This design was run with a modified .lib file in place of the original IHP SG13G2 PDK's. Gate delays, capacitances and power were changed (see the excerpt below), so these are not the results of the original IHP SG13G2. The PDK's .lef, .gds and wire RC files are unchanged.

## config.mk

```make
export PLATFORM = ihp-sg13g2
export DESIGN_NAME = ahfp_addsub_pipe
export DESIGN_NICKNAME = d
export VERILOG_FILES = /design/src/rtl/ahfp_pkg.sv /design/src/rtl/ahfp_lzc.sv /design/src/rtl/ahfp_addsub_pipe.sv
export SDC_FILE = /design/constraint.sdc
export NUM_CORES = 1
export LEC_CHECK = 0
export ABC_AREA = 1
export BUFFER_PORTS_ARGS = -buffer_cell sg13g2_buf_2
export CAP_MARGIN = 10
export CORE_MARGIN = 20
export CORE_UTILIZATION = 35
export DETAILED_ROUTE_END_ITERATION = 10
export GPL_TIMING_DRIVEN = 0
export LIB_FILES = /design/modified/sg13g2_stdcell_typ_1p20V_25C.lib
export PLACE_DENSITY = 0.48
export SLEW_MARGIN = 20
export SYNTH_ARGS = -nofsm -noshare
export SYNTH_HDL_FRONTEND = slang
export SYNTH_SLANG_ARGS = --single-unit
```

## constraint.sdc

```tcl
create_clock -name clk -period 3.8 [get_ports clk]
set_clock_uncertainty 0.2 [all_clocks]
set_input_delay 0.38 -clock clk [delete_from_list [all_inputs] [get_ports clk]]
set_output_delay 0.38 -clock clk [all_outputs]
set_load 0.01 [all_outputs]
```

## src/rtl/ahfp_pkg.sv

```systemverilog
// Shared floating-point helpers for the ahfp_* arithmetic blocks: operand
// classification plus format constants derived from the field widths.
package ahfp_pkg;

  typedef enum logic [1:0] {ZERO, NORM, INF, NAN} fp_class_t;

  function automatic int exp_max(input int ew);
    return (1 << ew) - 1;
  endfunction

  function automatic int bias(input int ew);
    return (1 << (ew - 1)) - 1;
  endfunction

  // Canonical quiet NaN, returned wide; callers slice to their own width.
  function automatic logic [127:0] qnan(input int ew, input int mw);
    logic [127:0] q;
    q = '0;
    for (int i = 0; i < ew; i++) q[mw + i] = 1'b1;
    q[mw - 1] = 1'b1;
    return q;
  endfunction

  // Bit positions of the fields in a {sign, exp, frac} word.
  function automatic int sign_pos(input int ew, input int mw);
    return ew + mw;
  endfunction

  function automatic int exp_lsb(input int mw);
    return mw;
  endfunction

  // Denormals are classed as ZERO: these blocks flush them on input.
  function automatic fp_class_t fp_classify(input logic exp_zero, input logic exp_ones,
                                            input logic frac_zero);
    if (exp_zero) return ZERO;
    if (exp_ones) return frac_zero ? INF : NAN;
    return NORM;
  endfunction

endpackage

```

## src/rtl/ahfp_lzc.sv

```systemverilog
// Priority leading-zero counter; an all-zero input reports WIDTH.
module ahfp_lzc #(
  parameter int WIDTH = 27
) (
  input  logic [WIDTH-1:0]               vec,
  output logic [$clog2(WIDTH+1)-1:0]     cnt
);
  localparam int CW = $clog2(WIDTH + 1);

  // Scan upward so the highest set bit is the one that sticks.
  always_comb begin
    cnt = CW'(WIDTH);
    for (int i = 0; i < WIDTH; i++)
      if (vec[i]) cnt = CW'(WIDTH - 1 - i);
  end

endmodule

```

## src/rtl/ahfp_addsub_pipe.sv

```systemverilog
// Four-stage floating-point add/subtract, round-to-nearest-even, flush-to-zero,
// with clock-enable stalls for use as a multi-cycle custom instruction.
module ahfp_addsub_pipe import ahfp_pkg::*; #(
  parameter int EXP_W   = 8,
  parameter int MAN_W   = 23,
  parameter int LATENCY = 4
) (
  input  logic                     clk,
  input  logic                     reset,
  input  logic                     clk_en,
  input  logic                     start,
  input  logic                     n,
  input  logic [EXP_W+MAN_W:0]     dataa,
  input  logic [EXP_W+MAN_W:0]     datab,
  output logic [EXP_W+MAN_W:0]     result,
  output logic                     done
);
  localparam int W   = 1 + EXP_W + MAN_W;
  localparam int SW  = MAN_W + 4;
  localparam int EW2 = EXP_W + 2;
  localparam int MW2 = MAN_W + 2;
  localparam int LZW = $clog2(SW + 1);

  localparam logic [127:0]            QNAN_WIDE = qnan(EXP_W, MAN_W);
  localparam logic [W-1:0]            QNAN      = QNAN_WIDE[W-1:0];
  localparam logic [W-1:0]            INF_MAG   = {1'b0, {EXP_W{1'b1}}, {MAN_W{1'b0}}};
  localparam logic [EXP_W-1:0]        SH_MAX    = EXP_W'(MAN_W + 3);
  localparam logic signed [EW2-1:0]   EXP_MAX_S = EW2'(exp_max(EXP_W));

  if (LATENCY != 4) begin : g_latency_check
    $error("ahfp_addsub_pipe: only LATENCY=4 is supported");
  end

  typedef struct packed {
    logic             spec;
    logic [W-1:0]     spec_val;
    logic             sign;
    logic             eff_sub;
    logic [EXP_W-1:0] exp_l;
    logic [EXP_W-1:0] exp_s;
    logic [MAN_W:0]   man_l;
    logic [MAN_W:0]   man_s;
  } s1_t;

  typedef struct packed {
    logic             spec;
    logic [W-1:0]     spec_val;
    logic             sign;
    logic             eff_sub;
    logic [EXP_W-1:0] exp_l;
    logic [SW-1:0]    sig_l;
    logic [SW-1:0]    sig_s;
  } s2_t;

  typedef struct packed {
    logic                  spec;
    logic [W-1:0]          spec_val;
    logic                  sign;
    logic                  zero;
    logic                  zero_sign;
    logic signed [EW2-1:0] exp;
    logic [SW-1:0]         norm;
  } s3_t;

  s1_t s1_d, s1_q;
  s2_t s2_d, s2_q;
  s3_t s3_d, s3_q;
  logic [W-1:0]         s4_d;
  logic [LATENCY-1:0]   vld_pipe;

  // S1: unpack, classify, apply the mode to B's sign, order by magnitude.
  logic                     sa, sb, a_big;
  logic [EXP_W-1:0]         ea, eb;
  logic [MAN_W-1:0]         fa, fb;
  logic [EXP_W+MAN_W-1:0]   ka, kb;
  logic [MAN_W:0]           ma, mb;
  fp_class_t                ca, cb;

  always_comb begin
    sa = dataa[W-1];
    ea = dataa[W-2:MAN_W];
    fa = dataa[MAN_W-1:0];
    sb = datab[W-1] ^ n;
    eb = datab[W-2:MAN_W];
    fb = datab[MAN_W-1:0];
    ca = fp_classify(ea == '0, &ea, fa == '0);
    cb = fp_classify(eb == '0, &eb, fb == '0);
    ka = (ca == ZERO) ? '0 : {ea, fa};
    kb = (cb == ZERO) ? '0 : {eb, fb};
    ma = (ca == ZERO) ? '0 : {1'b1, fa};
    mb = (cb == ZERO) ? '0 : {1'b1, fb};
    a_big = (ka >= kb);

    s1_d          = '0;
    s1_d.eff_sub  = sa ^ sb;
    s1_d.sign     = a_big ? sa : sb;
    s1_d.exp_l    = a_big ? ea : eb;
    s1_d.exp_s    = a_big ? eb : ea;
    s1_d.man_l    = a_big ? ma : mb;
    s1_d.man_s    = a_big ? mb : ma;

    if (ca == NAN || cb == NAN) begin
      s1_d.spec     = 1'b1;
      s1_d.spec_val = QNAN;
    end else if (ca == INF && cb == INF && sa != sb) begin
      s1_d.spec     = 1'b1;
      s1_d.spec_val = QNAN;
    end else if (ca == INF) begin
      s1_d.spec     = 1'b1;
      s1_d.spec_val = {sa, INF_MAG[W-2:0]};
    end else if (cb == INF) begin
      s1_d.spec     = 1'b1;
      s1_d.spec_val = {sb, INF_MAG[W-2:0]};
    end
  end

  // S2: align the smaller significand; everything past R folds into sticky.
  logic [EXP_W-1:0] d, sh;
  logic [2*SW-1:0]  wide;

  always_comb begin
    d    = s1_q.exp_l - s1_q.exp_s;
    sh   = (d > SH_MAX) ? SH_MAX : d;
    wide = {s1_q.man_s, 3'b000, {SW{1'b0}}} >> sh;

    s2_d          = '0;
    s2_d.spec     = s1_q.spec;
    s2_d.spec_val = s1_q.spec_val;
    s2_d.sign     = s1_q.sign;
    s2_d.eff_sub  = s1_q.eff_sub;
    s2_d.exp_l    = s1_q.exp_l;
    s2_d.sig_l    = {s1_q.man_l, 3'b000};
    s2_d.sig_s    = {wide[2*SW-1:SW+1], wide[SW] | (|wide[SW-1:0])};
  end

  // S3: add or subtract, then normalise (right by one on carry, else left by lzc).
  logic [SW:0]           sum;
  logic [LZW-1:0]        lz;
  logic signed [EW2-1:0] exp_w;

  ahfp_lzc #(.WIDTH(SW)) u_lzc (
    .vec (sum[SW-1:0]),
    .cnt (lz)
  );

  always_comb begin
    sum   = s2_q.eff_sub ? ({1'b0, s2_q.sig_l} - {1'b0, s2_q.sig_s})
                         : ({1'b0, s2_q.sig_l} + {1'b0, s2_q.sig_s});
    exp_w = {2'b00, s2_q.exp_l};

    s3_d           = '0;
    s3_d.spec      = s2_q.spec;
    s3_d.spec_val  = s2_q.spec_val;
    s3_d.sign      = s2_q.sign;
    s3_d.zero      = (sum == '0);
    // Only two zeros of the same sign can sum to zero without cancelling.
    s3_d.zero_sign = s2_q.eff_sub ? 1'b0 : s2_q.sign;
    if (sum[SW]) begin
      s3_d.norm = {sum[SW:2], sum[1] | sum[0]};
      s3_d.exp  = exp_w + EW2'(1);
    end else begin
      s3_d.norm = sum[SW-1:0] << lz;
      s3_d.exp  = exp_w - EW2'(lz);
    end
  end

  // S4: round to nearest even, then resolve overflow/underflow and specials.
  logic                  round_up;
  logic [MW2-1:0]        mant;
  logic signed [EW2-1:0] exp_r;
  logic [MAN_W-1:0]      frac;

  always_comb begin
    round_up = s3_q.norm[2] & (s3_q.norm[1] | s3_q.norm[0] | s3_q.norm[3]);
    mant     = {1'b0, s3_q.norm[SW-1:3]} + MW2'(round_up);
    exp_r    = s3_q.exp + EW2'(mant[MAN_W+1]);
    frac     = mant[MAN_W+1] ? mant[MAN_W:1] : mant[MAN_W-1:0];

    if (s3_q.spec)
      s4_d = s3_q.spec_val;
    else if (s3_q.zero)
      s4_d = {s3_q.zero_sign, {(W-1){1'b0}}};
    else if (exp_r[EW2-1] || exp_r == '0)
      s4_d = {s3_q.sign, {(W-1){1'b0}}};
    else if (exp_r >= EXP_MAX_S)
      s4_d = {s3_q.sign, INF_MAG[W-2:0]};
    else
      s4_d = {s3_q.sign, exp_r[EXP_W-1:0], frac};
  end

  always_ff @(posedge clk) begin
    if (reset) begin
      vld_pipe <= '0;
      result   <= '0;
    end else if (clk_en) begin
      vld_pipe <= {vld_pipe[LATENCY-2:0], start};
      if (vld_pipe[LATENCY-2]) result <= s4_d;
    end
  end

  always_ff @(posedge clk) begin
    if (clk_en) begin
      if (start)       s1_q <= s1_d;
      if (vld_pipe[0]) s2_q <= s2_d;
      if (vld_pipe[1]) s3_q <= s3_d;
    end
  end

  assign done = vld_pipe[LATENCY-1];

endmodule

```

## ihp-sg13g2_excerpts/config.mk

```make
# From ihp-sg13g2/config.mk (excerpt)
# A value set with ?= is a default, which the design's own settings replace.
export DONT_USE_CELLS += \
sg13g2_lgcp_1 \
sg13g2_sighold \
sg13g2_slgcp_1 \
sg13g2_dfrbp_2
export CORE_MARGIN ?= 17.5
export PLACE_DENSITY ?= 0.65
export MIN_ROUTING_LAYER    ?= Metal2
export MAX_ROUTING_LAYER    ?= Metal5
```

## ihp-sg13g2_excerpts/tech.lef

```lef
# From ihp-sg13g2/lef/sg13g2_tech.lef (excerpt)
LAYER Metal2
  TYPE ROUTING ;
  DIRECTION VERTICAL ;
  PITCH 0.48 ;
  WIDTH 0.20 ;
END Metal2
LAYER Metal3
  TYPE ROUTING ;
  DIRECTION HORIZONTAL ;
  PITCH 0.42 ;
  WIDTH 0.20 ;
END Metal3
LAYER Metal4
  TYPE ROUTING ;
  DIRECTION VERTICAL ;
  PITCH 0.48 ;
  WIDTH 0.20 ;
END Metal4
LAYER Metal5
  TYPE ROUTING ;
  DIRECTION HORIZONTAL ;
  PITCH 0.42 ;
  WIDTH 0.20 ;
END Metal5
# From ihp-sg13g2/lef/sg13g2_stdcell.lef (excerpt)
SITE CoreSite
  CLASS CORE ;
  SIZE 0.48 BY 3.78 ;
END CoreSite
```

## ihp-sg13g2_excerpts/setRC.tcl

```tcl
# From ihp-sg13g2/setRC.tcl (excerpt)
# Resistance in kohm and capacitance in pF, per um of wire. Final timing uses extracted values instead.
set_layer_rc -layer Metal2 -resistance 2.53519E-03 -capacitance 1.69121E-04
set_layer_rc -layer Metal3 -resistance 1.54329E-03 -capacitance 1.82832E-04
set_layer_rc -layer Metal4 -resistance 6.31424E-04 -capacitance 1.66454E-04
set_layer_rc -layer Metal5 -resistance 6.84051E-04 -capacitance 8.57431E-05
set_wire_rc -signal -resistance 2.07259E-03 -capacitance 1.73072E-04
set_wire_rc -clock -resistance 2.48603E-03 -capacitance 1.44812E-04
```

## ihp-sg13g2_excerpts/modified/cells.lib

```liberty
/* Modified .lib (not the original IHP SG13G2 values) */
/* An excerpt, not the whole library; the values are the modified ones that the flow read. Cells:
   for some kinds of gate, the type with the most instances after synthesis (run 1). Some cells of
   the worst setup path after synthesis (run 1) are included. Delay tables are given for some arcs
   of that path, cut to the rows and columns near its slews and loads. Of an arc's conditions, only
   those that set its delay on the path are kept. Further tables are examples, with their first few
   index points only. Other cells, attributes and tables are omitted. */
/* /design/modified/sg13g2_stdcell_typ_1p20V_25C.lib (modified) */
library (sg13g2_stdcell_typ_1p20V_25C) {
  delay_model : table_lookup;
  capacitive_load_unit (1,pf);
  leakage_power_unit : "1pW";
  time_unit : "1ns";
  voltage_unit : "1V";
  nom_voltage : 1.2;
  power_lut_template (POWER_7x7ds1) {
    variable_1 : input_transition_time;
    variable_2 : total_output_net_capacitance;
  }
  lu_table_template (TIMING_DELAY_7x7ds1) {
    variable_1 : input_net_transition;
    variable_2 : total_output_net_capacitance;
  }
  power_lut_template (passive_POWER_7x1ds1) {
    variable_1 : input_transition_time;
  }
  cell (sg13g2_a21oi_1) {
    area : 9.072;
    cell_leakage_power : 91.5816;
    pin (Y) {
      direction : "output";
      function : "!((A1*A2)+B1)";
    }
    pin (A1) {
      direction : "input";
      capacitance : 0.00283308;
    }
    pin (A2) {
      direction : "input";
      capacitance : 0.00286652;
    }
    pin (B1) {
      direction : "input";
      capacitance : 0.00270559;
    }
  }
  cell (sg13g2_a22oi_1) {
    area : 10.8486;
    pin (Y) {
      direction : "output";
      function : "!((A1*A2)+(B1*B2))";
      timing () {
        related_pin : "B2";
        timing_sense : negative_unate;
        timing_type : combinational;
        when : "(A1 * !A2)";
        cell_fall (TIMING_DELAY_7x7ds1) {
          index_1 ("0.0186, 0.0966");
          index_2 ("0.001, 0.0234");
          values ( \
            "0.0391011, 0.145214", \
            "0.0676308, 0.192573" \
          );
        }
      }
    }
    pin (A1) {
      direction : "input";
      capacitance : 0.00291739;
    }
    pin (A2) {
      direction : "input";
      capacitance : 0.00290995;
    }
    pin (B1) {
      direction : "input";
      capacitance : 0.0028556;
    }
    pin (B2) {
      direction : "input";
      capacitance : 0.00283447;
    }
  }
  cell (sg13g2_and2_1) {
    area : 9.072;
    cell_leakage_power : 110.088;
    pin (X) {
      direction : "output";
      function : "(A*B)";
      timing () {
        related_pin : "A";
        timing_sense : positive_unate;
        timing_type : combinational;
        cell_rise (TIMING_DELAY_7x7ds1) {
          index_1 ("0.0186, 0.0966");
          index_2 ("0.001, 0.0234");
          values ( \
            "0.0543639, 0.110767", \
            "0.0807595, 0.137961" \
          );
        }
      }
    }
    pin (A) {
      direction : "input";
      capacitance : 0.00226288;
    }
    pin (B) {
      direction : "input";
      capacitance : 0.00225715;
    }
  }
  cell (sg13g2_buf_1) {
    area : 7.2576;
    cell_leakage_power : 121.349;
    pin (X) {
      direction : "output";
      function : "A";
    }
    pin (A) {
      direction : "input";
      capacitance : 0.00219549;
    }
  }
  cell (sg13g2_buf_8) {
    area : 23.5872;
    pin (X) {
      direction : "output";
      function : "A";
      timing () {
        related_pin : "A";
        timing_sense : positive_unate;
        timing_type : combinational;
        cell_fall (TIMING_DELAY_7x7ds1) {
          index_1 ("0.0186, 0.0966");
          index_2 ("0.001, 0.1872, 0.312");
          values ( \
            "0.0611496, 0.124726, 0.159373", \
            "0.0971921, 0.161942, 0.196647" \
          );
        }
      }
    }
    pin (A) {
      direction : "input";
      capacitance : 0.00830881;
    }
  }
  cell (sg13g2_dfrbpq_1) {
    area : 48.9888;
    cell_leakage_power : 398.202;
    pin (Q) {
      direction : "output";
      function : "IQ";
      timing () {
        related_pin : "CLK";
        timing_sense : non_unate;
        timing_type : rising_edge;
        cell_rise (TIMING_DELAY_7x7ds1) {
          index_1 ("0.0186, 0.0966");
          index_2 ("0.001, 0.0234");
          values ( \
            "0.192264, 0.272514", \
            "0.238476, 0.319433" \
          );
        }
      }
    }
    pin (CLK) {
      direction : "input";
      capacitance : 0.00254811;
      internal_power () {
        rise_power (passive_POWER_7x1ds1) {
          index_1 ("0.0186, 0.0966");
          values ( \
            "0.0101631, 0.00980766" \
          );
        }
      }
    }
    pin (D) {
      direction : "input";
      capacitance : 0.00130605;
    }
    pin (RESET_B) {
      direction : "input";
      capacitance : 0.00467973;
    }
    ff (IQ,IQN) {
      clear : "RESET_B'";
      clocked_on : "CLK";
      next_state : "D";
    }
  }
  cell (sg13g2_inv_1) {
    area : 5.4432;
    cell_leakage_power : 73.0837;
    pin (Y) {
      direction : "output";
      function : "!(A)";
      timing () {
        related_pin : "A";
        timing_sense : negative_unate;
        timing_type : combinational;
        cell_rise (TIMING_DELAY_7x7ds1) {
          index_1 ("0.0186, 0.0966, 0.174");
          index_2 ("0.001, 0.0234");
          values ( \
            "0.0234438, 0.0967825", \
            "0.0454101, 0.145212", \
            "0.0563836, 0.183574" \
          );
        }
      }
    }
    pin (A) {
      direction : "input";
      capacitance : 0.0030395;
    }
  }
  cell (sg13g2_mux2_1) {
    area : 18.144;
    cell_leakage_power : 194.608;
    pin (X) {
      direction : "output";
      function : "(!S*A0)+(S*A1)";
      timing () {
        related_pin : "A0";
        timing_sense : positive_unate;
        timing_type : combinational;
        cell_rise (TIMING_DELAY_7x7ds1) {
          index_1 ("0.0186, 0.0966, 0.174");
          index_2 ("0.001, 0.0234, 0.039");
          values ( \
            "0.108867, 0.206182, 0.267351", \
            "0.157805, 0.255578, 0.31688", \
            "0.191107, 0.290111, 0.35161" \
          );
        }
      }
    }
    pin (A0) {
      direction : "input";
      capacitance : 0.00272494;
    }
    pin (A1) {
      direction : "input";
      capacitance : 0.00282692;
    }
    pin (S) {
      direction : "input";
      capacitance : 0.0049493;
    }
  }
  cell (sg13g2_nand2_1) {
    area : 7.2576;
    cell_leakage_power : 52.8096;
    pin (Y) {
      direction : "output";
      function : "!(A*B)";
      internal_power () {
        related_pin : "B";
        rise_power (POWER_7x7ds1) {
          index_1 ("0.0186, 0.0966, 0.174");
          index_2 ("0.001, 0.0234");
          values ( \
            "0.00197569, 0.00212513", \
            "0.00182118, 0.00198725", \
            "0.00193902, 0.00192479" \
          );
        }
      }
    }
    pin (A) {
      direction : "input";
      capacitance : 0.00300137;
    }
    pin (B) {
      direction : "input";
      capacitance : 0.00309724;
    }
  }
  cell (sg13g2_nand2_2) {
    area : 10.8864;
    pin (Y) {
      direction : "output";
      function : "!(A*B)";
      timing () {
        related_pin : "B";
        timing_sense : negative_unate;
        timing_type : combinational;
        cell_fall (TIMING_DELAY_7x7ds1) {
          index_1 ("0.0186, 0.0966, 0.174");
          index_2 ("0.001, 0.0468, 0.078");
          values ( \
            "0.0285088, 0.113207, 0.169725", \
            "0.0487522, 0.14463, 0.201757", \
            "0.0601174, 0.171448, 0.231163" \
          );
        }
      }
    }
    pin (A) {
      direction : "input";
      capacitance : 0.00581528;
    }
    pin (B) {
      direction : "input";
      capacitance : 0.00594166;
    }
  }
  cell (sg13g2_nor2_1) {
    area : 7.2576;
    cell_leakage_power : 51.4126;
    pin (Y) {
      direction : "output";
      function : "!(A+B)";
      internal_power () {
        related_pin : "B";
        rise_power (POWER_7x7ds1) {
          index_1 ("0.0186, 0.0966");
          index_2 ("0.001, 0.0234, 0.039");
          values ( \
            "0.00148145, 0.00175854, 0.0017602", \
            "0.00142613, 0.00159055, 0.00161411" \
          );
        }
      }
    }
    pin (A) {
      direction : "input";
      capacitance : 0.0031319;
    }
    pin (B) {
      direction : "input";
      capacitance : 0.00300663;
    }
  }
  cell (sg13g2_nor4_2) {
    area : 21.7728;
    pin (Y) {
      direction : "output";
      function : "!(A+B+C+D)";
      timing () {
        related_pin : "D";
        timing_sense : negative_unate;
        timing_type : combinational;
        cell_rise (TIMING_DELAY_7x7ds1) {
          index_1 ("0.0186, 0.0966");
          index_2 ("0.001, 0.0468");
          values ( \
            "0.056662, 0.309322", \
            "0.0787489, 0.332633" \
          );
        }
      }
    }
    pin (A) {
      direction : "input";
      capacitance : 0.00593165;
    }
    pin (B) {
      direction : "input";
      capacitance : 0.00588867;
    }
    pin (C) {
      direction : "input";
      capacitance : 0.00584222;
    }
    pin (D) {
      direction : "input";
      capacitance : 0.00569999;
    }
  }
  cell (sg13g2_o21ai_1) {
    area : 9.072;
    cell_leakage_power : 103.845;
    pin (Y) {
      direction : "output";
      function : "!((A1+A2)*B1)";
      timing () {
        related_pin : "A1";
        timing_sense : negative_unate;
        timing_type : combinational;
        cell_rise (TIMING_DELAY_7x7ds1) {
          index_1 ("0.0186, 0.0966, 0.174");
          index_2 ("0.001, 0.0234");
          values ( \
            "0.0915729, 0.306369", \
            "0.130627, 0.350764", \
            "0.156021, 0.388758" \
          );
        }
      }
    }
    pin (A1) {
      direction : "input";
      capacitance : 0.0043493;
    }
    pin (A2) {
      direction : "input";
      capacitance : 0.00430937;
    }
    pin (B1) {
      direction : "input";
      capacitance : 0.00414042;
    }
  }
  cell (sg13g2_tiehi) {
    area : 7.2576;
    cell_leakage_power : 38.9043;
    pin (L_HI) {
      direction : "output";
      function : "1";
    }
  }
  cell (sg13g2_xnor2_1) {
    area : 14.5152;
    cell_leakage_power : 157.761;
    pin (Y) {
      direction : "output";
      function : "!(A^B)";
      timing () {
        related_pin : "B";
        timing_sense : non_unate;
        timing_type : combinational;
        cell_rise (TIMING_DELAY_7x7ds1) {
          index_1 ("0.0186, 0.0966");
          index_2 ("0.001, 0.0234, 0.039");
          values ( \
            "0.0381834, 0.14597, 0.218889", \
            "0.0611057, 0.175141, 0.248294" \
          );
        }
      }
    }
    pin (A) {
      direction : "input";
      capacitance : 0.00562179;
    }
    pin (B) {
      direction : "input";
      capacitance : 0.00508831;
    }
  }
}
```

# results with the modified .lib
Cells and area after synthesis (run 1), for the excerpt's cell types

Instances and area:

| library cell                  | count | area of all instances (um^2) |
|---|---|---|
| nand2_1                       | 577   | 4187.6 |
| inv_1                         | 320   | 1741.8 |
| nor2_1                        | 318   | 2307.9 |
| dfrbpq_1                      | 212   | 10385.6 |
| o21ai_1                       | 178   | 1614.8 |
| a21oi_1                       | 153   | 1388.0 |
| buf_1                         | 101   | 733.0 |
| xnor2_1                       | 62    | 899.9 |
| a22oi_1                       | 53    | 575.0 |
| nand2_2                       | 24    | 261.3 |
| mux2_1                        | 23    | 417.3 |
| and2_1                        | 22    | 199.6 |
| buf_8                         | 12    | 283.0 |
| nor4_2                        | 1     | 21.8 |
| tiehi                         | 1     | 7.3 |
| types not in the excerpt (19) | 433   | 4336.4 |
| all cells                     | 2490  | 29360.4 |

Cell delays on the worst setup path before layout (run 1)

No wires, ideal clock.

Kind: reg-to-reg
Launch clock arrival: 0.0000 ns

Arc by arc:

| library cell      | pins     | transitions  | slew at the input (ns) | fanout | load (pF) | cell delay (ns) | output arrival (ns) |
|---|---|---|---|---|---|---|---|
| dfrbpq_1          | CLK -> Q | rise -> rise | 0.0000                 | 3      | 0.0130    | 0.2241          | 0.2241 |
| nand2_2           | B -> Y   | rise -> fall | 0.0777                 | 3      | 0.0137    | 0.0698          | 0.2939 |
| nor2b_2           | A -> Y   | fall -> rise | 0.0520                 | 2      | 0.0111    | 0.0647          | 0.3586 |
| nand2_2           | A -> Y   | rise -> fall | 0.0626                 | 2      | 0.0108    | 0.0539          | 0.4125 |
| nor2b_2           | A -> Y   | fall -> rise | 0.0436                 | 2      | 0.0110    | 0.0620          | 0.4745 |
| nand2_2           | A -> Y   | rise -> fall | 0.0609                 | 2      | 0.0107    | 0.0533          | 0.5278 |
| nor2_2            | B -> Y   | fall -> rise | 0.0432                 | 2      | 0.0110    | 0.0637          | 0.5915 |
| nand2_2           | A -> Y   | rise -> fall | 0.0607                 | 2      | 0.0107    | 0.0533          | 0.6448 |
| nor2_2            | B -> Y   | fall -> rise | 0.0432                 | 2      | 0.0110    | 0.0637          | 0.7084 |
| nand2_2           | A -> Y   | rise -> fall | 0.0607                 | 2      | 0.0108    | 0.0534          | 0.7618 |
| nor2b_2           | A -> Y   | fall -> rise | 0.0433                 | 2      | 0.0111    | 0.0622          | 0.8241 |
| nand2_2           | A -> Y   | rise -> fall | 0.0612                 | 2      | 0.0108    | 0.0536          | 0.8776 |
| [... 15 more ...] | n/a      | n/a          | n/a                    | n/a    | n/a       | n/a             | n/a |
| nand2_2           | A -> Y   | rise -> fall | 0.0621                 | 2      | 0.0107    | 0.0537          | 1.8797 |
| nor2_2            | B -> Y   | fall -> rise | 0.0434                 | 2      | 0.0111    | 0.0640          | 1.9438 |
| nand2_2           | A -> Y   | rise -> fall | 0.0611                 | 2      | 0.0107    | 0.0534          | 1.9972 |
| nor2_2            | B -> Y   | fall -> rise | 0.0432                 | 2      | 0.0082    | 0.0552          | 2.0524 |
| nand2_1           | A -> Y   | rise -> fall | 0.0505                 | 1      | 0.0051    | 0.0492          | 2.1016 |
| xnor2_1           | B -> Y   | fall -> rise | 0.0396                 | 2      | 0.0065    | 0.0710          | 2.1727 |
| nand3b_1          | C -> Y   | rise -> fall | 0.0696                 | 1      | 0.0082    | 0.1031          | 2.2758 |
| buf_8             | A -> X   | fall -> fall | 0.0817                 | 9      | 0.0248    | 0.0986          | 2.3743 |
| nor4_2            | D -> Y   | fall -> rise | 0.0261                 | 5      | 0.0254    | 0.1936          | 2.5679 |
| buf_8             | A -> X   | rise -> rise | 0.2472                 | 10     | 0.0289    | 0.1423          | 2.7102 |
| a22oi_1           | B2 -> Y  | rise -> fall | 0.0371                 | 1      | 0.0029    | 0.0554          | 2.7656 |
| nor2_1            | B -> Y   | fall -> rise | 0.0606                 | 1      | 0.0013    | 0.0451          | 2.8108 |

Data arrival time: 2.8108 ns
Required time: 3.4513 ns
Setup slack: 0.6405 ns

# results with the modified .lib
==> results of run 1 <==
## worst register-to-register path: cells and delay by family (launching register included)
family / cells / stage delay (ns)
buffers and inverters: 8 / 0.72
flip-flops: 1 / 0.24
AND/OR/NAND/NOR: 17 / 1.33
AO/OA/AOI/OAI: 7 / 0.78
XOR/XNOR: 1 / 0.08
## cells in the mapped netlist (all sizes together), types with 23 or more instances
library cell / number / area, µm²
nand2: 601 / 4449
inv: 325 / 1782
nor2: 323 / 2362
nand3: 214 / 1941
dfrbpq: 212 / 10390
o21ai: 178 / 1615
a21oi: 153 / 1388
buf: 137 / 1277
xnor2: 62 / 899.9
a22oi: 53 / 575.0
nand2b: 42 / 386.5
nor2b: 28 / 290.3
nand4: 24 / 261.3
mux2: 23 / 417.3
## routing by layer
metal   vias to the layer above  track usage (%)  part of all wire (%)
Metal4                       12           0.2118                   3.3
Metal1                     8874                -                     -
Metal2                     7475            20.41                    47
Metal3                      344            16.82                    49
Metal5                        -           0.1265                  0.44
## metrics by stage
step           hold slack [ns]  instances  setup slack, ns
2_1_floorplan           0.1243       2701           0.6405
3_3_place_gp            0.1452       2796          -0.1772
3_5_place_dp            0.1454       2901          -0.4243
4_1_cts                0.02662       2945         0.005191
5_1_grt                0.02866       2978         -0.03571
6_report               0.06895       2978           0.2325
## cell usage in the layout (no fill, tap or decap)
cell type / synthesis / layout
nand2_1: 577 / 567
nand3b_1: 5 / 5
nor3_1: 18 / 17
tiehi: 1 / 212
nor2b_2: 10 / 11
nor4_1: 21 / 21
nand4_1: 24 / 24
nand2_2: 24 / 34
o21ai_1: 178 / 178
nor2_1: 318 / 311
a221oi_1: 3 / 3
dfrbpq_2: 0 / 9
inv_2: 4 / 8
buf_8: 12 / 21
nor2_2: 5 / 12
nand2b_1: 41 / 41
and2_1: 22 / 22
and3_1: 2 / 2
nor4_2: 1 / 1
inv_1: 320 / 315
buf_16: 0 / 33
buf_2: 16 / 135
xor2_1: 22 / 22
inv_4: 1 / 2
nor2b_1: 18 / 17
xnor2_1: 62 / 62
dlygate4sd2_1: 2 / 2
a21oi_2: 0 / 26
nor3_2: 0 / 1
nand3_1: 214 / 214
nand2b_2: 1 / 1
a22oi_1: 53 / 53
buf_1: 101 / 210
mux2_1: 23 / 23
buf_4: 8 / 15
dfrbpq_1: 212 / 203
a21oi_1: 153 / 127
a21o_1: 18 / 18
## worst paths after layout
| kind | from | end | depth (start not counted) |
|---|---|---|---|
| setup reg to reg | s1_q[57] | s2_q[0] | 33 |
| hold reg to reg | s1_q[45] | s2_q[51] | 2 |
| hold / removal | reset | result[0] | 2 |
| setup / recovery | dataa[29] | s1_q[46] | 24 |
## where the power goes
group	switching, mW	internal [mW]
clock	0.673	1.02
combinational	2.63	1.29
sequential	0.221	3.33
## flip-flops by register name, summed over array words and instances, names as in the netlist
register and cells:
result 32, vld_pipe 4, s1_q 69, exp_w 8
s2_q 56, s3_q 43
## logic make-up after synthesis
logic type / after synthesis
simple gates: 1301
buf+inv: 464
compound gates: 405
flops: 212
xor+xnor: 84
mux: 23
other cells: 1
## area by class of cell
cell class | instances | area, µm² | share of cell area (%)
Buffer | 139 | 1370 | 3.934
Clock buffer | 35 | 1530 | 4.393
Inverter | 325 | 1794 | 5.154
Multi-Input combinational cell | 1813 | 16100 | 46.23
Sequential cell | 212 | 10400 | 29.88
Tie cell | 212 | 1539 | 4.419
Timing Repair Buffer | 242 | 2088 | 5.998
## what timing repair did
action,in CTS,in global routing
cloned,0,0
hold endpoints to repair,0,0
resized for setup,14,99
endpoints found under the setup margin,47,102
pin swaps,5,35
setup buffers,9,33
==> metrics.md, run 1 <==
| Metric | Value |
|---|---|
| Initial antenna violation count | 0 |
| NumNets Final | 3,046 |
| Die height | 329.6 µm |
| Total track usage | 9.321% |
| Final setup vio count | 0 |
| Port Buf Inserts | 95 |
| Main combinational cell family by area after synthesis | simple AND/OR/NAND/NOR gates |
| Initial DRC Count | 724 |
| Max-fanout violation count | 0 |
| Hold crit path type | input pin to flip-flop |
| CP arrival | 3.45 ns |
| Tightest Pin Transition | 0.3548 ns |
| CP Capture Type | flip-flop |
| Layout Area Growth over Synthesis | 18.58% |
| Crit-path most repeated cell | buf_1 |
| Period utilisation layout | 93.88% |
| Leak | 2125 nW |
| H-tree depth | 2 |
| Sink Count | 212 |
| Antenna cells | 0 |
| Maximum VDD drop | 19,870 µV |
| Synth unique cells | 34 |
| Required time of the critical path | 3.68 ns |
| DRT Wirelength | 77,730 µm |
| Num rows | 75 |
| RSZ-0062 raised after global routing | yes |
| Average size of a mapped cell | 11.79 µm² |
| Min Tclk post-route | 3.567 ns |
| DP Wirelength | 66,370 µm |
| FF-to-FF setup slack | 0.30 ns |
| Post-CTS Hold Buffers | 0 |
| Startpoint types | input pin |
| Post-route DRC | 0 |
| First-pass GRT wire length | 117,400 µm |
| Outcome | complete, no violations |
| Final Hold Fails | 0 |
| Pin count of the biggest net entering global routing | 9 |
| Post-synthesis simple-gate area fraction | 35.40% |
| Worst Path Buf+Inv | 12 |
| Critical-path cell list | buf_1, nor4_1, nor2b_1, buf_1, buf_1, buf_1, buf_1, buf_2, nor2_1, a22oi_1, nand3b_1, nor4_1, o21ai_1, nand2_1, nand2_1, nand2_1, buf_1, buf_1, buf_1, buf_2, buf_1, buf_1, nor2_1, o21ai_1 |
| Average wire per standard cell | 26.10 µm |
| TAP cells | 0 |
| Setup_tns | 0 ns |
| Max Freq | 280.3 MHz |
| Post-synthesis xor/xnor area fraction | 4.153% |
| Max capacitance violation total | 0 |
| Flops & latches, synth | 212 |
| Post-Syn Area | 29,360 µm² |
| Worst-Skew Late Latency | 0.25 ns |
| Metal4 WL | 2535 µm |
| Post-route ant nets | 0 |
| Worst path max stage delay | 0.21 ns |
| WS Path Type | input pin to flip-flop |
| Metal2 wire length | 36,480 µm |
| Placeable Area | 82,060 µm² |
| Yosys synthesis warning count | 1 |
| Compound-gate portion of the synthesized area | 13.11% |
| Share of layout cells above drive strength 1 | 10.38% |
| Grt total ovfl | 0 |
| RD Place Congestion | 0.5364 |
| Die area | 108,700 µm² |
| Cts bufs inserted | 32 |
| Initial core utilization | 35.78% |
| Cell family with the largest share of critical-path delay | buffers and inverters |
| P per Cell Area | 263.2 nW/µm² |
| Mapped Cells | 2,490 |
| Seq/Total Area, Yosys | 35.37% |
| Die Span X | 329.6 µm |
| Fin util | 42.43% |
| Root Buffer | buf_16 |
| CTS tree | built |
| Multiplexer area fraction after synthesis | 1.421% |
| Clock tree buffer depth | 3 |
| Placed cell area | 32,520 µm² |
| Total number of vias | 16,710 |
| Clk slew on worst S/H paths | 0.02 ns |
| Worst Path Max Fanout | 8 |
| Length of the first detailed-routing pass in iterations | 5 |
| Vias per cell | 5.609 |
| Via count of the first global-routing pass | 17,290 |
| Crit-path slowest cell | nor4_1 |
| Cell area after layout | 34,820 µm² |
| Post-synth top flop | dfrbpq_1 |
| Max Transition Viols Final | 0 |
| Total power | 9.165 mW |
| Ports | 102 |
| Wire length on Metal3 | 38,370 µm |
| Fill cell count | 5,454 |
| Relative slew slack | 85.85% |
No activity file was read; power rests on OpenSTA's default activity.
==> inputs of run 2 (changes only) <==
Settings changed: ABC_AREA 1 to unset, CTS_CLUSTER_DIAMETER set to 60, MAX_ROUTING_LAYER set to Metal4, PLACE_DENSITY 0.48 to 0.47.
# results with the modified .lib
==> metrics.md, run 2 <==
| Metric | Value |
|---|---|
| Commonest cells in the netlist | nand2_1, o21ai_1, buf_1 |
| Average size of a mapped cell | 13.59 µm² (+15%) |
| Min Tclk post-route | 4.017 ns (+0.4491 ns) |
| Commonest non-fill, non-tap cells in the layout | buf_1, nand2_1, o21ai_1 |
| Fin util | 44.93% (+2.5 points) |
| Post-synth top flop | dfrbpq_1 |
| Top cell type's share of synthesized area | 31.55% (-3.8 points) |
| Placed cell area | 36,120 µm² (+11%) |
| Leak | 2412 nW (+13%) |
| DP Wirelength | 74,460 µm (+12%) |
| Worst-Skew Late Latency | 0.27 ns (+0.02 ns) |
| Grt total ovfl | 0 (unchanged) |
| Dpl ws | -1.410 ns (-0.9852 ns) |
| CP Capture Type | flip-flop |
| CP arrival | 3.91 ns (+0.46 ns) |
| Port Buf Inserts | 79 (-17%) |
| Setup_tns | -3.918 ns (-3.918 ns) |
| Pin count of the biggest net entering global routing | 9 (unchanged) |
| Tightest Pin Transition | 0.6109 ns (+0.2561 ns) |
| Dominant cells by area after synthesis | dfrbpq_1, mux2_1, o21ai_1, nand2_1, buf_1 |
| Reg2reg end | s3_q[12] |
| Relative slew slack | 75.64% (-10 points) |
| Crit-path slowest cell | mux4_1 |
| Num rows | 80 (+6.7%) |
| Total track usage | 13.32% (+4.0 points) |
| Placeable Area | 92,610 µm² (+13%) |
| CTS tree | built |
| Required time of the critical path | 3.70 ns (+0.02 ns) |
| Final setup vio count | 29 (+29) |
| Commonest non-fill, non-tap cell in the layout | buf_1 |
| Clk slew on worst S/H paths | 0.02 ns (about the same) |
| Post-route ant nets | 0 (unchanged) |
| Layout Area Growth over Synthesis | 26.36% |
| Flops & latches, synth | 212 (unchanged) |
| Max-fanout violation count | 0 (unchanged) |
| Max capacitance violation total | 0 (unchanged) |
| Die height | 346.7 µm (+5.2%) |
| Worst R2R Path Depth | 28 (-15%) |
| Cell area after layout | 41,600 µm² (+19%) |
| Die area | 120,200 µm² (+11%) |
| Seq/Total Area, Yosys | 31.55% (-3.8 points) |
| Maximum VDD drop | 8456 µV (-57%) |
| Initial antenna violation count | 0 (unchanged) |
| Worst setup margin | -0.2166 ns (-0.4491 ns) |
| Final Hold Fails | 0 (unchanged) |
| Top-count cell post-synth | nand2_1 |
| First-pass GRT wire length | 135,500 µm (+15%) |
| RD Place Congestion | 0.6531 (+22%) |
| Critical R2R Launch | s2_q[35] |
| Max Transition Viols Final | 0 (unchanged) |
| Post-route DRC | 0 (unchanged) |
| Antenna cells | 0 (unchanged) |
| Vias per cell | 6.144 (+9.5%) |
| Die Span X | 346.7 µm (+5.2%) |
| Hold crit path type | input pin to flip-flop |
| RSZ-0062 raised after global routing | yes |
| H-tree depth | 3 (+1) |
| Hold Crit Start | reset |
| Initial DRC Count | 1,033 (+43%) |
| Outcome | finished with violations |
| Violated checks | negative setup slack |
| Top flop regs | s1_q: 69 flops, s2_q: 56 flops, s3_q: 43 flops |
| Via count of the first global-routing pass | 18,780 (+8.6%) |
| Clock tree buffer depth | 3 (unchanged) |
| Worst path max stage delay | 0.32 ns (+0.11 ns) |
| Startpoint types | flip-flop |
| FF-to-FF setup slack | -0.22 ns (-0.52 ns) |
| Root Buffer | buf_16 |
| DRT Wirelength | 91,120 µm (+17%) |
| Post-Syn Area | 32,920 µm² (+12%) |
| Yosys synthesis warning count | 1 (unchanged) |
| Hold path endpoint | vld_pipe[2] |
| Sink Count | 212 (unchanged) |
| Period utilisation layout | 105.7% (+12 points) |
| Synth unique cells | 38 (+12%) |
| Worst Path Max Fanout | 8 (unchanged) |
| Total number of vias | 18,920 (+13%) |
| TAP cells | 0 (unchanged) |
| Biggest register | s1_q |
| Cts bufs inserted | 49 (+53%) |
| Ports | 102 (unchanged) |
| P per Cell Area | 261.2 nW/µm² (-0.77%) |
| Mapped Cells | 2,423 (-2.7%) |
| NumNets Final | 3,123 (+2.5%) |
| Share of layout cells above drive strength 1 | 14.90% (+4.5 points) |
| Initial core utilization | 35.55% (-0.23 points) |
| Crit-path most repeated cell | buf_8 |
| Cell taking the most area after synthesis | dfrbpq_1 |
| WS Path Type | flip-flop to flip-flop |
| Max reg flops | 69 (unchanged) |
| Max Freq | 249.0 MHz (-11%) |
| Length of the first detailed-routing pass in iterations | 7 (+2) |
| Total power | 10.87 mW (+19%) |
| Average wire per standard cell | 29.59 µm (+13%) |
| Min-Delay Path Depth | 2 (unchanged) |
run 2: layout make-up:
cell class	instances	area, µm²
tie cells	212	1539
fillers	5820	51000
flip-flops and latches	212	10390
multi-input cells	1801	19800
inverters	85	493.5
clock buffers	61	2448
repair buffers	376	3743
plain buffers	317	3045
clock inverters	16	141.5
run 2: logic make-up after synthesis:
group                  after synthesis  share of synthesized area (%)
AND/OR/NAND/NOR                    922                          24.43
other                                1                        0.02204
flip-flops                         212                          31.55
multiplexers                       205                          12.39
AO/OA/AOI/OAI                      588                          18.03
buffers and inverters              409                          9.788
XOR/XNOR                            86                          3.792
run 2: layer usage:
| metal | track usage (%) | routed length (µm) |
|---|---|---|
| Metal5 | - | 0 |
| Metal2 | 22.99 | 45520 |
| Metal4 | 0.7063 | 4986 |
| Metal3 | 15.67 | 40610 |
run 2: power by group:
group	switching (mW)	internal [mW]	total [mW]
Combinational	2.99	1.93	4.92
Clock	0.862	1.63	2.50
Sequential	0.132	3.31	3.45
Total	3.98	6.88	10.9
run 2: repair_timing:
| item | CTS | global route |
|---|---|---|
| gates resized for setup | 179 | 114 |
| pin swaps | 63 | 105 |
| endpoints found under the hold margin | 0 | 0 |
| setup buffers | 78 | 94 |
| hold buffers | 0 | 0 |
| setup endpoints to repair | 137 | 130 |
| cloned | 0 | 0 |
run 2: critical path: cells and delay by family, from the launching register on:
family | cells | cell delay, ns
AOI/OAI and AO/OA | 8 | 1.07
buffers and inverters | 13 | 1.28
DFF | 1 | 0.23
muxes | 3 | 0.69
and+or+nand+nor | 4 | 0.36
run 2: how the worst max path moves through the flow:
stage | from | endpoint | slack, ns | cells after the start
after global placement | s2_q[32] | s3_q[38] | -0.61 | 22
after global routing | s2_q[37] | s3_q[34] | -0.41 | 30
after CTS | s2_q[32] | s3_q[11] | -0.17 | 25
after floorplan | s2_q[38] | s3_q[31] | 0.30 | 22
after detailed placement | s2_q[30] | s3_q[23] | -1.41 | 28
final | s2_q[35] | s3_q[12] | -0.22 | 28
run 2: per-stage QoR:
step / std cells / hold slack [ns]
2_1_floorplan: 2634 / 0.1216
3_3_place_gp: 2713 / 0.1323
3_5_place_dp: 2844 / 0.1382
4_1_cts: 2996 / 0.01899
5_1_grt: 3080 / 0.01687
6_report: 3080 / 0.06981
==> inputs of run 3 (changes only) <==
Settings changed: ABC_AREA set to 1, PLACE_DENSITY 0.47 to 0.48.
# results with the modified .lib
==> metrics.md, run 3 (same netlist as run 1, synthesis figures left out) <==
| Metric | Value |
|---|---|
| Outcome | complete, no violations |
| Biggest register | s1_q |
| Min Tclk post-route | 3.558 ns (-0.4584 ns) |
| Antenna cells | 0 (unchanged) |
| Maximum VDD drop | 20,450 µV (+140%) |
| P per Cell Area | 279.7 nW/µm² (+7.1%) |
| Cts bufs inserted | 47 (-4.1%) |
| NumNets Final | 3,062 (-2.0%) |
| Critical Path End | s1_q[46] |
| Fin util | 43.86% (-1.1 points) |
| Final Hold Fails | 0 (unchanged) |
| Post-route DRC | 0 (unchanged) |
| FF-to-FF setup slack | 0.26 ns (+0.48 ns) |
| Final cell count without fillers | 3,019 (-2.0%) |
| Grt total ovfl | 0 (unchanged) |
| Max capacitance violation total | 0 (unchanged) |
| Required time of the critical path | 3.69 ns (about the same) |
| Max reg flops | 69 (unchanged) |
| Period utilisation layout | 93.64% (-12 points) |
| Length of the first detailed-routing pass in iterations | 5 (-2) |
| Max Transition Viols Final | 0 (unchanged) |
| Total track usage | 12.99% (-0.33 points) |
| DRT Wirelength | 78,140 µm (-14%) |
| Worst R2R Path Depth | 44 (+57%) |
| Root Buffer | buf_16 |
| Die Span X | 329.6 µm (-4.9%) |
| Startpoint types | input pin |
| Placed Cells | 2,901 (+2.0%) |
| Layout Area Growth over Synthesis | 22.57% |
| Commonest non-fill, non-tap cells in the layout | nand2_1, inv_1, nor2_1 |
| DP Wirelength | 66,370 µm (-11%) |
| Sink Count | 212 (unchanged) |
| Leak | 2110 nW (-13%) |
| TAP cells | 0 (unchanged) |
| Tightest Pin Transition | 0.3755 ns (-0.2354 ns) |
| Total number of vias | 16,820 (-11%) |
| Setup_tns | 0 ns (+3.918 ns) |
| Worst Path Max Fanout | 8 (unchanged) |
| Commonest non-fill, non-tap cell in the layout | nand2_1 |
| Fill cell count | 5,388 (-7.4%) |
| Hold crit path type | flip-flop to flip-flop |
| Initial core utilization | 35.78% (+0.23 points) |
| Die height | 329.6 µm (-4.9%) |
| CP Capture Type | flip-flop |
| Num rows | 75 (-6.3%) |
| Footprint of the multi-input gates | 16,100 µm² (-19%) |
| Vias per cell | 5.571 (-9.3%) |
| First-pass GRT wire length | 118,300 µm (-13%) |
| Share of layout cells above drive strength 1 | 11.49% (-3.4 points) |
| Placeable Area | 82,060 µm² (-11%) |
| Worst setup margin | 0.2418 ns (+0.4584 ns) |
| Final setup vio count | 0 (-100%) |
| Worst-Skew Late Latency | 0.26 ns (about the same) |
| RD Place Congestion | 0.6684 (+2.3%) |
| Dpl ws | -0.4243 ns (+0.9852 ns) |
| Max-fanout violation count | 0 (unchanged) |
| Clk slew on worst S/H paths | 0.02 ns (about the same) |
| Crit path from | dataa[29] |
| Pin count of the biggest net entering global routing | 9 (unchanged) |
| Initial antenna violation count | 0 (unchanged) |
| Max Freq | 281.0 MHz (+13%) |
| Average wire per standard cell | 25.88 µm (-13%) |
| Top flop regs | s1_q: 69 flops, s2_q: 56 flops, s3_q: 43 flops |
| Clock tree buffer depth | 3 (unchanged) |
| Via count of the first global-routing pass | 17,500 (-6.8%) |
| WS Path Type | input pin to flip-flop |
| Reg2reg end | s3_q[20] |
| RSZ-0062 raised after global routing | yes |
| Initial DRC Count | 728 (-30%) |
| Die area | 108,700 µm² (-9.6%) |
| CTS tree | built |
| Critical R2R Launch | s2_q[3] |
| H-tree depth | 3 (unchanged) |
| Register Area | 10,400 µm² (about the same) |
| Ports | 102 (unchanged) |
| CP arrival | 3.45 ns (-0.46 ns) |
| Relative slew slack | 85.03% (+9.4 points) |
| Port Buf Inserts | 95 (+20%) |
| Post-route ant nets | 0 (unchanged) |
| Total power | 10.07 mW (-7.4%) |
run 3: what timing repair did:
action / CTS / global route
setup buffers: 9 / 33
hold buffers: 0 / 1
pin swaps: 5 / 35
hold endpoints to repair: 0 / 1
gates resized for setup: 14 / 97
setup endpoints to repair: 44 / 98
run 3: metrics by stage:
step | hold WS [ns] | area [µm²]
2_1_floorplan | 0.1243 | 30890
3_3_place_gp | 0.1452 | 31760
3_5_place_dp | 0.1454 | 32520
4_1_cts | 0.0005549 | 35350
5_1_grt | 0.1524 | 35990
6_report | 0.1450 | 35990
run 3: worst min path at each step:
| stage | start | end | cells after the start |
|---|---|---|---|
| final | s1_q[45] | s2_q[51] | 2 |
| after global routing | dataa[26] | s1_q[51] | 3 |
| after CTS | reset | result[3] | 2 |
| after detailed placement | s1_q[45] | s2_q[51] | 2 |
| after global placement | s2_q[95] | s3_q[71] | 2 |
| after floorplan | s1_q[25] | s2_q[31] | 2 |
run 3: final cells by class:
type | count | share of cell area [%]
multi-input cells | 1813 | 44.72
flip-flops and latches | 212 | 28.91
clock buffers | 65 | 7.204
repair buffers | 243 | 5.843
inverters | 325 | 4.986
tie cells | 212 | 4.275
plain buffers | 139 | 3.806
clock inverters | 10 | 0.2521
run 3: critical path, stage by stage:
cell and delay (ns):
buf_1 0.10, nor4_1 0.21, nor2b_1 0.13, buf_1 0.13, buf_1 0.12, buf_1 0.17
buf_1 0.17, buf_2 0.17, nor2_1 0.11, a22oi_1 0.16, nand3b_1 0.12, nor4_1 0.14
o21ai_1 0.11, nand2_1 0.05, nand2_1 0.04, nand2_1 0.04, buf_1 0.09, buf_1 0.17
buf_1 0.18, buf_2 0.18, buf_1 0.13, buf_1 0.17, nor2_1 0.06, o21ai_1 0.12
run 3: where the power goes:
part | switching [mW] | internal, mW
Sequential | 0.222 | 3.33
Combinational | 2.64 | 1.30
Clock | 0.850 | 1.72
run 3: metal layers:
layer   global-route usage [%]  routed length (µm)  up-vias
Metal1                       -                   -     8934
Metal2                   20.69               36930     7530
Metal3                   17.06               38800      355
Metal4                  0.1765                2417        0
Metal5                       -                   0        -
